--- src/rtl/data_sampling.sv ---
// data_sampling: UART oversampling bit sampler; DATA_SAMPLING_MAJORITY_EN selects the 3-tick majority vote, else a single mid-bit sample
module data_sampling #(
    parameter int PRESCALE_W = 6
) (
    input  logic                  clk,
    input  logic                  rst,
    input  logic [PRESCALE_W-1:0] prescale,
    input  logic [PRESCALE_W-1:0] edge_cnt,
    input  logic                  dat_samp_en,
    input  logic                  rx_in,
    output logic                  sampled_bit,
    output logic                  sample_valid
);
    logic [PRESCALE_W-1:0] mid;
    logic                  ok, at_lo, at_mid, at_hi, unused_dbg;
    logic [2:0]            bit_under_tst;
    logic [1:0]            sample_count;

    // prescale below 4 would put M-1 on tick 0 or wrap, so no tick matches
    always_comb begin
        mid    = prescale >> 1;
        ok     = prescale >= PRESCALE_W'(4);
        at_lo  = ok && edge_cnt == mid - PRESCALE_W'(1);
        at_mid = ok && edge_cnt == mid;
        at_hi  = ok && edge_cnt == mid + PRESCALE_W'(1);
    end

    assign unused_dbg = ^bit_under_tst;

`ifdef DATA_SAMPLING_MAJORITY_EN
    logic vote;
    assign vote = (bit_under_tst[1] & bit_under_tst[0]) | (rx_in & (bit_under_tst[1] | bit_under_tst[0]));
`endif

    always_ff @(posedge clk) begin
        if (rst) begin
            sampled_bit   <= 1'b1;
            sample_valid  <= 1'b0;
            bit_under_tst <= 3'b111;
            sample_count  <= 2'd0;
        end else if (!dat_samp_en || edge_cnt == '0) begin
            sample_valid  <= 1'b0;
            bit_under_tst <= 3'b111;
            sample_count  <= 2'd0;
        end else begin
            sample_valid <= 1'b0;
            if (at_lo || at_mid) begin
                bit_under_tst <= {bit_under_tst[1:0], rx_in};
                sample_count  <= sample_count + 2'd1;
            end
            if (at_hi)
                sample_count <= 2'd0;
`ifdef DATA_SAMPLING_MAJORITY_EN
            if (at_hi) begin
                sampled_bit  <= vote;
                sample_valid <= 1'b1;
            end
`else
            if (at_mid) begin
                sampled_bit  <= rx_in;
                sample_valid <= 1'b1;
            end
`endif
        end
    end
endmodule

--- config.mk ---
export PLATFORM = asap7
export DESIGN_NAME = data_sampling
export DESIGN_NICKNAME = d
export VERILOG_FILES = /design/src/rtl/data_sampling.sv
export SDC_FILE = /design/constraint.sdc
export NUM_CORES = 1
export LEC_CHECK = 0
export BUFFER_PORTS_ARGS = -buffer_cell BUFx2_ASAP7_75t_R
export CELL_PAD_IN_SITES_DETAIL_PLACEMENT = 0
export CELL_PAD_IN_SITES_GLOBAL_PLACEMENT = 2
export CORE_AREA = 1 1 5.1 5.3
export CORNER = TC
export CTS_BUF_LIST = BUFx4_ASAP7_75t_R BUFx8_ASAP7_75t_R
export DETAILED_ROUTE_END_ITERATION = 6
export DIE_AREA = 0 0 6.1 6.3
export PLACE_DENSITY = 0.76
export SLEW_MARGIN = 20
export SYNTH_ARGS = -nofsm -noshare
export SYNTH_HDL_FRONTEND = slang
export SYNTH_SLANG_ARGS = --single-unit
--- constraint.sdc ---
# times in ps, capacitances in fF
create_clock -name clk -period 150 [get_ports clk]
set_input_delay 30 -clock clk [delete_from_list [all_inputs] [get_ports clk]]
set_output_delay 30 -clock clk [all_outputs]
set_load 1 [all_outputs]
# Yosys cells after proc, flatten, opt, wreduce, memory -nomap -nowiden
# Index checks and enable logic that the tools add are counted.
# Widths: inputs -> output; s select.
# totals
regBits	2
input_bits	16
out_inout_bits	2
elab_cells	12
# op_classes
n_lt_le_gt_ge	1
n_eq_ne	1
n_mux	1
n_bitwise	1
reduce_logical	6
# ops
op	count
$eq 6x5->1	1
$ge 6x3->1 const B	1
$logic_not 6->1	1
$reduce_and 2->1	1
$reduce_or 2->1	1
$logic_and 1x1->1	1
$logic_not 1->1	1
$logic_or 1x1->1	1
$mux 1	1
$not 1->1	1

# Longest topological paths before layout
# Gate-level depths: netlist (run 1).
# logic_depth
word_depth	4
depth_mapped	5
depth_no_buf	5

# Worst setup path after synthesis (run 1)
# OpenSTA, ideal clock, no wires.
# synth_path
kind	input to register
from	input edge_cnt[1]
to	register sampled_bit
setup_ps	5.7
arrival_ps	162.9
required_ps	144.3
setup_slack_ps	-18.6
stages	4
path_buffers	0
path_cell_list	XOR2x2 > OR5x1 > OR3x1 > AO21x2
# synth_via
elab_chain_len	4
word_cells_on_any_way	6
cone_classes	1 x eq/ne; 1 x bitwise; 4 x reduce/logical
# synth_lines
item	line	source
start, declared	8	input logic [PRESCALE_W-1:0] edge_cnt,
$logic_not 6->1	41	end else if (!dat_samp_en || edge_cnt == '0) begin
$logic_or 1x1->1	41	
$not 1->1 (no line)	--	
$reduce_and 2->1 (no line) (*)	--	
end signal, assigned	60	sampled_bit <= rx_in;
end, declared	11	output logic sampled_bit,
# Mark *: on every way between the ends. The rest lies on a longest branch, timed or not.
# A chain may end at the register's enable or synchronous reset.

# Final worst setup path (run 1)
# layout_path
from	register sampled_bit
to	output sampled_bit
# No word-level cell between the ends.

==> impl_metrics.py, run 1 <==
metrics = {
    "outcome": {
        "outcome": "finished with violations",
        "violations": "setup timing",
    },
    "critical_path": {
        "cp-end-kind": "output port",
        "ff2ff_setup_slack_ps": 20,
        "crit_path_cell_trace": "INVx1 -> BUFx3",
        "critPathSlowestCell": "DFFHQNx1",
        "path_class": "reg2out",
        "cp_data_required_time_ps": 120,
        "path_max_fanout": 2,
        "crit_arrival_ps": 124,
        "cpPeakStageDelay_ps": 52,
        "worstSetupStartpointType": "flip-flop",
    },
    "timing": {
        "worst_slack_ps": -3.71,
        "rsz0062_at_grt": "yes",
        "hold_viol_final": 0,
        "period_needed_ps": 154,
        "tightest_slew_ps": 29.4,
        "finClkSkew_ps": 0,
        "slew_violations": 0,
        "setup_viol": 1,
        "relSlewSlack_pct": 90.8,
        "timing.hold.ws_ps": 9.80,
        "finalCritPeriodShare_pct": 102,
        "fmax_ghz": 6.51,
    },
    "layout": {
        "finish.utilization_pct": 32.4,
        "final_cell_mix": "14 x BUFx2, 6 x BUFx3, 4 x INVx1, 3 x BUFx4",
        "area_growth_pct": 105,
        "mostFrequentLayoutCell": "BUFx2",
        "fin_cells": 75,
        "multiInputGateArea_sq_um": 1.84,
        "register_area_sq_um": 0.583,
        "final_layout_size_suffix_gt1_share_pct": 64.4,
        "diodes": 0,
        "nets": 63,
        "nFillCells": 92,
    },
    "drt": {
        "drt-total-wl_um": 58,
        "viasPerCell": 3.41,
        "wl_per_cell_um": 0.773,
        "drc": 0,
        "drtIter0Drc": 4,
        "first_pass_iters": 2,
        "via_count": 256,
        "drt.antenna.violating_nets": 0,
    },
    "synthesis": {
        "yosysUniqueCellTypes": 15,
        "synth_area_sq_um": 2.60,
        "yosys_warnings": 1,
        "synth-seq-cells": 2,
        "yosysSeqAreaShare_pct": 22.5,
        "syn_inst": 22,
        "syn-mean-instance-area_sq_um": 0.118,
        "syn_nets": 38,
    },
    "global_routing": {
        "grt_util_all_layers_pct": 2.35,
        "grt_pass1_vias": 298,
        "grt_max_degree": 4,
        "grt_first_pass_wirelength_um": 104,
        "grt_overflow": 0,
    },
    "clock_network": {
        "cts_sinks": 2,
        "cts_tree": "built",
        "clk_pin_slew_ps": 9,
        "clock_latency_ps": 43,
        "root_buffer": "BUFx4",
        "cts-buffers-inserted": 3,
        "clockBufferDepth": 2,
        "ctsHoldBuffers": 0,
        "cts-htree-levels": 1,
    },
    "floorplan": {
        "row_count": 15,
        "dieArea_sq_um": 38.4,
        "initial_core_util_pct": 15.8,
        "die_h_um": 6.30,
        "die_w_um": 6.10,
        "ios": 18,
        "core_area_sq_um": 16.4,
    },
    "run": {
        "drv_cap": 0,
    },
    "placement": {
        "io_buffers": 16,
        "pre_cts_ws_ps": -40.0,
        "placed_cells": 70,
        "hpwl_um": 54.8,
        "gp_congestion": 0.470,
    },
    "pwr": {
        "power_mw": 0.0783,
        "power_leakage_nw": 4.48,
        "powerDensity_nw_per_um2": 14700,
        "vdd.ir_drop.worst_uv": 3380,
    },
    "hold_path": {
        "hold_class": "in2reg",
    },
}
-- through the flow --
| stage | instance area (sq um) | TNS [ps] |
|---|---|---|
| finish | 5.32 | -3.71 |
| floorplan | 2.60 | -30.0 |
| detailed placement | 4.81 | -79.9 |
| global route | 5.32 | -9.60 |
| global placement | 4.81 | -77.0 |
| CTS | 5.22 | -4.16 |
-- layout make-up --
type | instances | area share [%]
Tap cell | 30 | 16.4
Timing Repair Buffer | 20 | 29.0
Clock buffer | 3 | 5.75
Sequential cell | 2 | 11.0
Inverter | 4 | 3.29
Multi-Input combinational cell | 16 | 34.5
-- worst paths after layout --
check | end | cells after the start | startpoint
hold / removal | sample_valid$_SDFF_PP0_ | 3 | rst
hold reg to reg | sampled_bit$_SDFFE_PP1P_ | 4 | sampled_bit$_SDFFE_PP1P_
setup reg to reg | sampled_bit$_SDFFE_PP1P_ | 4 | sampled_bit$_SDFFE_PP1P_
setup / recovery | sampled_bit | 2 | sampled_bit$_SDFFE_PP1P_
-- power breakdown --
group	internal (mW)	switching, mW
combinational	0.0120	0.00635
sequential	0.0161	0.0000293
clock	0.0353	0.00845
-- flip-flops by register name (all words and copies together), names as in the netlist --
register	count
sampled_bit	1
sample_valid	1
-- critical path: cells and delay by family, from the launching register on --
family	cells	cell delay, ps
buffers and inverters	2	29
DFF	1	52
-- logic make-up after synthesis --
group | count (synthesis) | synth area share [%]
and+or+nand+nor | 8 | 29.2
AOI/OAI and AO/OA | 4 | 16.3
xor gates and xnor gates | 4 | 25.3
buffers and inverters | 4 | 6.74
DFF | 2 | 22.5
-- synth_stat cells (all sizes together) --
master  instances  area share (%)
AO21            2             7.3
OR2             1             4.5
NOR2            2             6.7
XNOR2           1             6.2
OR5             1             4.5
AND3            1             3.4
XOR2            3              19
OAI21           1             4.5
AND2            1             3.4
DFFHQN          2              22
AOI21           1             4.5
INV             4             6.7
OR3             2             6.7
-- metal layers --
metal | wire length, um | GRT usage (%) | share of wire [%] | vias to the layer above
M2 | 17 | 3.17 | 29 | 109
M7 | 0 | 0 | 0 | -
M1 | - | - | - | 117
M3 | 22 | 3.42 | 38 | 19
M4 | 10 | 3.44 | 17 | 11
M6 | 0 | 0 | 0 | 0
M5 | 7 | 2.07 | 12 | 0
-- what timing repair did --
| item | in CTS | in global routing |
|---|---|---|
| setup buffers | 1 | 1 |
| resized for setup | 1 | 1 |
| endpoints found under the setup margin | 1 | 2 |
Power figures use the tool's default switching activity.
==> inputs of run 2 (changes only) <==
CORE_AREA = 1.5 1.5 5.6 5.8   (was 1 1 5.1 5.3)
DIE_AREA = 0 0 7.1 7.3   (was 0 0 6.1 6.3)
PLACE_DENSITY = 0.74   (was 0.76)
clock period = 170 ps   (was 150 ps; I/O delays follow)
==> impl_metrics.py, run 2 (synthesis results as in run 1) <==
metrics = {
    "clock_network": {
        "root_buffer": "BUFx4",
        "clock_latency_ps": 43,
        "clockBufferDepth": 2,
        "cts-htree-levels": 1,
        "cts_setup_buffers": 0,
        "ctsHoldBuffers": 0,
        "clk_pin_slew_ps": 9,
        "cts_sinks": 2,
        "cts-buffers-inserted": 3,
        "cts_tree": "built",
        "cts-resized-gates": 0,
    },
    "timing": {
        "finClkSkew_ps": 0,
        "worst_slack_ps": 4.81,
        "hold_viol_final": 0,
        "tns_ps": 0,
        "period_needed_ps": 165,
        "finalCritPeriodShare_pct": 97.2,
        "fmax_ghz": 6.05,
        "tightest_slew_ps": 30.9,
        "slew_violations": 0,
        "relSlewSlack_pct": 90.3,
        "setup_viol": 0,
        "rsz0062_at_grt": "no",
    },
    "global_routing": {
        "m3_usage_pct": 2.27,
        "grt_overflow": 0,
        "grt_max_degree": 4,
        "grt_use_m2_pct": 3.57,
        "grt_pass1_vias": 270,
        "grt_first_pass_wirelength_um": 112,
        "use_m4_pct": 3.00,
        "grt_util_all_layers_pct": 1.88,
        "busiest_layer": "M2",
    },
    "floorplan": {
        "die_h_um": 7.30,
        "core_area_sq_um": 16.4,
        "initial_core_util_pct": 15.8,
        "ios": 18,
        "die_w_um": 7.10,
        "dieArea_sq_um": 51.8,
        "row_count": 15,
    },
    "layout": {
        "final_layout_size_suffix_gt1_share_pct": 62.8,
        "final_cell_mix": "16 x BUFx2, 4 x INVx1, 3 x BUFx4",
        "largestRegisters": "sample_valid (1), sampled_bit (1)",
        "nets": 61,
        "area_growth_pct": 97.2,
        "mostFrequentLayoutCell": "BUFx2",
        "design_area_sq_um": 5.12,
        "diodes": 0,
        "fin_cells": 73,
    },
    "critical_path": {
        "crit_path_end": "sampled_bit",
        "rr_worst_depth": 2,
        "cp-end-kind": "output port",
        "startpoint": "sampled_bit$_SDFFE_PP1P_",
        "crit_arrival_ps": 131,
        "r2r_start": "sampled_bit$_SDFFE_PP1P_",
        "cp_data_required_time_ps": 136,
        "path_class": "reg2out",
        "worstSetupStartpointType": "flip-flop",
        "ff2ff_setup_slack_ps": 70,
        "critical_path.reg2reg.endpoint": "sampled_bit$_SDFFE_PP1P_",
        "path_max_fanout": 2,
    },
    "pwr": {
        "combPwrFrac_pct": 23.3,
        "pwr-share-clk_pct": 56.0,
        "vdd.ir_drop.worst_uv": 3220,
        "power_leakage_nw": 3.94,
        "power_switching_mw": 0.0130,
        "p_sw_share_pct": 18.8,
        "powerDensity_nw_per_um2": 13500,
        "power_mw": 0.0689,
        "p_int_mw": 0.0559,
        "p_seq_share_pct": 20.7,
    },
    "placement": {
        "placed_area_sq_um": 4.81,
        "placed_cells": 70,
        "hpwl_um": 66.8,
        "gp_congestion": 0.475,
        "io_buffers": 16,
        "pre_cts_ws_ps": -25.3,
    },
    "outcome": {
        "outcome": "finished, final reports clean",
    },
    "drt": {
        "drc": 0,
        "wl_per_cell_um": 0.918,
        "drt.antenna.violating_nets": 0,
        "drt-total-wl_um": 67,
        "wl_m2_um": 28,
        "viasPerCell": 3.26,
        "m4_length_um": 20,
        "dr_wl_m3_um": 16,
        "first_pass_iters": 2,
        "drtIter0Drc": 1,
        "via_count": 238,
    },
    "hold_path": {
        "hold_class": "in2reg",
    },
    "run": {
        "drv_cap": 0,
    },
}
-- run 2: layout make-up --
type / count / area (sq um)
Multi-Input combinational cell: 16 / 1.84
Timing Repair Buffer: 18 / 1.34
Inverter: 4 / 0.175
Fill cell: 84 / 11.3
Tap cell: 30 / 0.875
Clock buffer: 3 / 0.306
Sequential cell: 2 / 0.583
-- run 2: power groups by stage --
stage | Sequential, mW | Combinational, mW | Clock, mW
2_1_floorplan | 0.0145 | 0.00766 | 0
3_3_place_gp | 0.0145 | 0.0162 | 0
3_5_place_dp | 0.0145 | 0.0162 | 0
4_1_cts | 0.0143 | 0.0162 | 0.0393
5_1_grt | 0.0143 | 0.0169 | 0.0406
6_report | 0.0143 | 0.0160 | 0.0386
-- run 2: routing by layer --
layer,part of all wire [%],vias up
M5,0,0
M1,-,113
M6,0,0
M4,30,2
M2,42,98
M7,0,-
M3,24,25
-- run 2: through the flow --
step	util, %	hold WS [ps]
3_3_place_gp	29.3	59.4
6_report	31.2	13.8
2_1_floorplan	-	41.1
3_5_place_dp	29.3	59.3
4_1_cts	31.2	13.7
5_1_grt	31.2	14.4
-- run 2: how the worst min path moves through the flow --
| stage | startpoint | end | slack (ps) | depth (start not counted) |
|---|---|---|---|---|
| global placement | rst | sample_valid$_SDFF_PP0_ | 59 | 3 |
| CTS | rst | sample_valid$_SDFF_PP0_ | 14 | 3 |
| floorplan | rst | sample_valid$_SDFF_PP0_ | 41 | 2 |
| detailed placement | rst | sample_valid$_SDFF_PP0_ | 59 | 3 |
| global route | rst | sample_valid$_SDFF_PP0_ | 14 | 3 |
| finish | rst | sample_valid$_SDFF_PP0_ | 14 | 3 |
-- run 2: worst max-delay path: stages (launching register included) --
cell and delay [ps]:
DFFHQNx1 56, INVx1 13, BUFx2 20
==> inputs of run 3 (changes only) <==
REMOVE_ABC_BUFFERS = 1   (was unset)
==> impl_metrics.py, run 3 (synthesis results as in run 1) <==
metrics = {
    "layout": {
        "largestRegisters": "sample_valid (1), sampled_bit (1)",
        "design_area_sq_um": 5.12,
        "nFillCells": 98,
        "area_growth_pct": 97.2,
        "final_cell_mix": "16 x BUFx2, 4 x INVx1, 3 x BUFx4",
        "fin_cells": 73,
        "nets": 61,
        "mostFrequentLayoutCell": "BUFx2",
        "final_layout_size_suffix_gt1_share_pct": 62.8,
        "diodes": 0,
    },
    "hold_path": {
        "hp-start": "rst",
        "hold_depth": 3,
        "hold_class": "in2reg",
    },
    "placement": {
        "pre_cts_ws_ps": -25.0,
        "placed_area_sq_um": 4.81,
        "placed_cells": 70,
        "gp_congestion": 0.477,
        "io_buffers": 16,
        "hpwl_um": 65.5,
    },
    "clock_network": {
        "cts-htree-levels": 1,
        "cts_tree": "built",
        "cts_sinks": 2,
        "clk_pin_slew_ps": 9,
        "cts-buffers-inserted": 3,
        "ctsHoldBuffers": 0,
        "clockBufferDepth": 2,
        "cts-resized-gates": 0,
        "cts_setup_buffers": 0,
        "root_buffer": "BUFx4",
        "clock_latency_ps": 43,
    },
    "timing": {
        "tightest_slew_ps": 30.6,
        "finClkSkew_ps": 0,
        "worst_slack_ps": 5.25,
        "relSlewSlack_pct": 90.4,
        "period_needed_ps": 165,
        "slew_violations": 0,
        "fmax_ghz": 6.07,
        "finalCritPeriodShare_pct": 96.9,
        "hold_viol_final": 0,
        "timing.hold.ws_ps": 14.6,
        "rsz0062_at_grt": "no",
        "setup_viol": 0,
    },
    "floorplan": {
        "dieArea_sq_um": 51.8,
        "die_h_um": 7.30,
        "core_area_sq_um": 16.4,
        "row_count": 15,
        "ios": 18,
        "initial_core_util_pct": 15.8,
        "die_w_um": 7.10,
    },
    "critical_path": {
        "rr_worst_depth": 2,
        "crit_arrival_ps": 131,
        "startpoint": "sampled_bit$_SDFFE_PP1P_",
        "path_max_fanout": 2,
        "path_class": "reg2out",
        "cp_data_required_time_ps": 136,
        "cp-end-kind": "output port",
        "worstSetupStartpointType": "flip-flop",
        "r2r_start": "sampled_bit$_SDFFE_PP1P_",
    },
    "outcome": {
        "outcome": "finished, final reports clean",
    },
    "pwr": {
        "powerDensity_nw_per_um2": 13400,
        "combPwrFrac_pct": 23.3,
        "power_leakage_nw": 3.94,
        "vdd.ir_drop.worst_uv": 1940,
        "power_mw": 0.0686,
        "p_sw_share_pct": 18.5,
        "p_int_mw": 0.0559,
        "p_seq_share_pct": 20.8,
        "power_switching_mw": 0.0127,
        "pwr-share-clk_pct": 55.9,
    },
    "global_routing": {
        "grt_util_all_layers_pct": 1.85,
        "grt_pass1_vias": 262,
        "grt_overflow": 0,
        "grt_first_pass_wirelength_um": 107,
        "grt_max_degree": 4,
    },
    "drt": {
        "via_count": 259,
        "viasPerCell": 3.55,
        "drt.antenna.violating_nets": 0,
        "first_pass_iters": 1,
        "drc": 0,
        "wl_per_cell_um": 0.904,
        "drtIter0Drc": 0,
        "drt-total-wl_um": 66,
    },
    "run": {
        "drv_cap": 0,
    },
}
==> run 3: final cells by class <==
class	count	area [sq um]	share of cell area (%)
multi-input combinational	16	1.84	35.9
inverter	4	0.175	3.42
timing repair buffer	18	1.34	26.2
tap	30	0.875	17.1
sequential	2	0.583	11.4
clock buffer	3	0.306	5.98
==> run 3: per-layer routing <==
layer	global-route usage [%]	wire (um)	vias to the layer above	share of wire, %
M5	1.02	1	0	1.5
M1	-	-	113	-
M7	0	0	-	0
M2	2.80	23	113	35
M6	0	0	0	0
M3	2.08	16	29	24
M4	3.73	24	4	36
==> run 3: power groups by stage <==
stage	registers [mW]	clock network [mW]	logic, mW
finish	0.0143	0.0383	0.0160
global placement	0.0145	0	0.0162
global route	0.0143	0.0398	0.0167
detailed placement	0.0145	0	0.0162
CTS	0.0143	0.0389	0.0162
floorplan	0.0145	0	0.00765
==> run 3: stage by stage <==
step,util (%),setup TNS [ps]
final,31.2,0
after global routing,31.2,0
after CTS,31.2,0
after detailed placement,29.3,-49.5
after global placement,29.3,-47.8
after floorplan,-,-2.57
==> run 3: worst paths after layout <==
kind,endpoint,slack [ps]
setup / recovery,sampled_bit,5
hold / removal,sample_valid$_SDFF_PP0_,15
setup reg to reg,sampled_bit$_SDFFE_PP1P_,70
hold reg to reg,sampled_bit$_SDFFE_PP1P_,73
==> run 3: critical path, stage by stage, from the launching register on <==
cell and delay, ps:
DFFHQNx1 56, INVx1 13, BUFx2 20
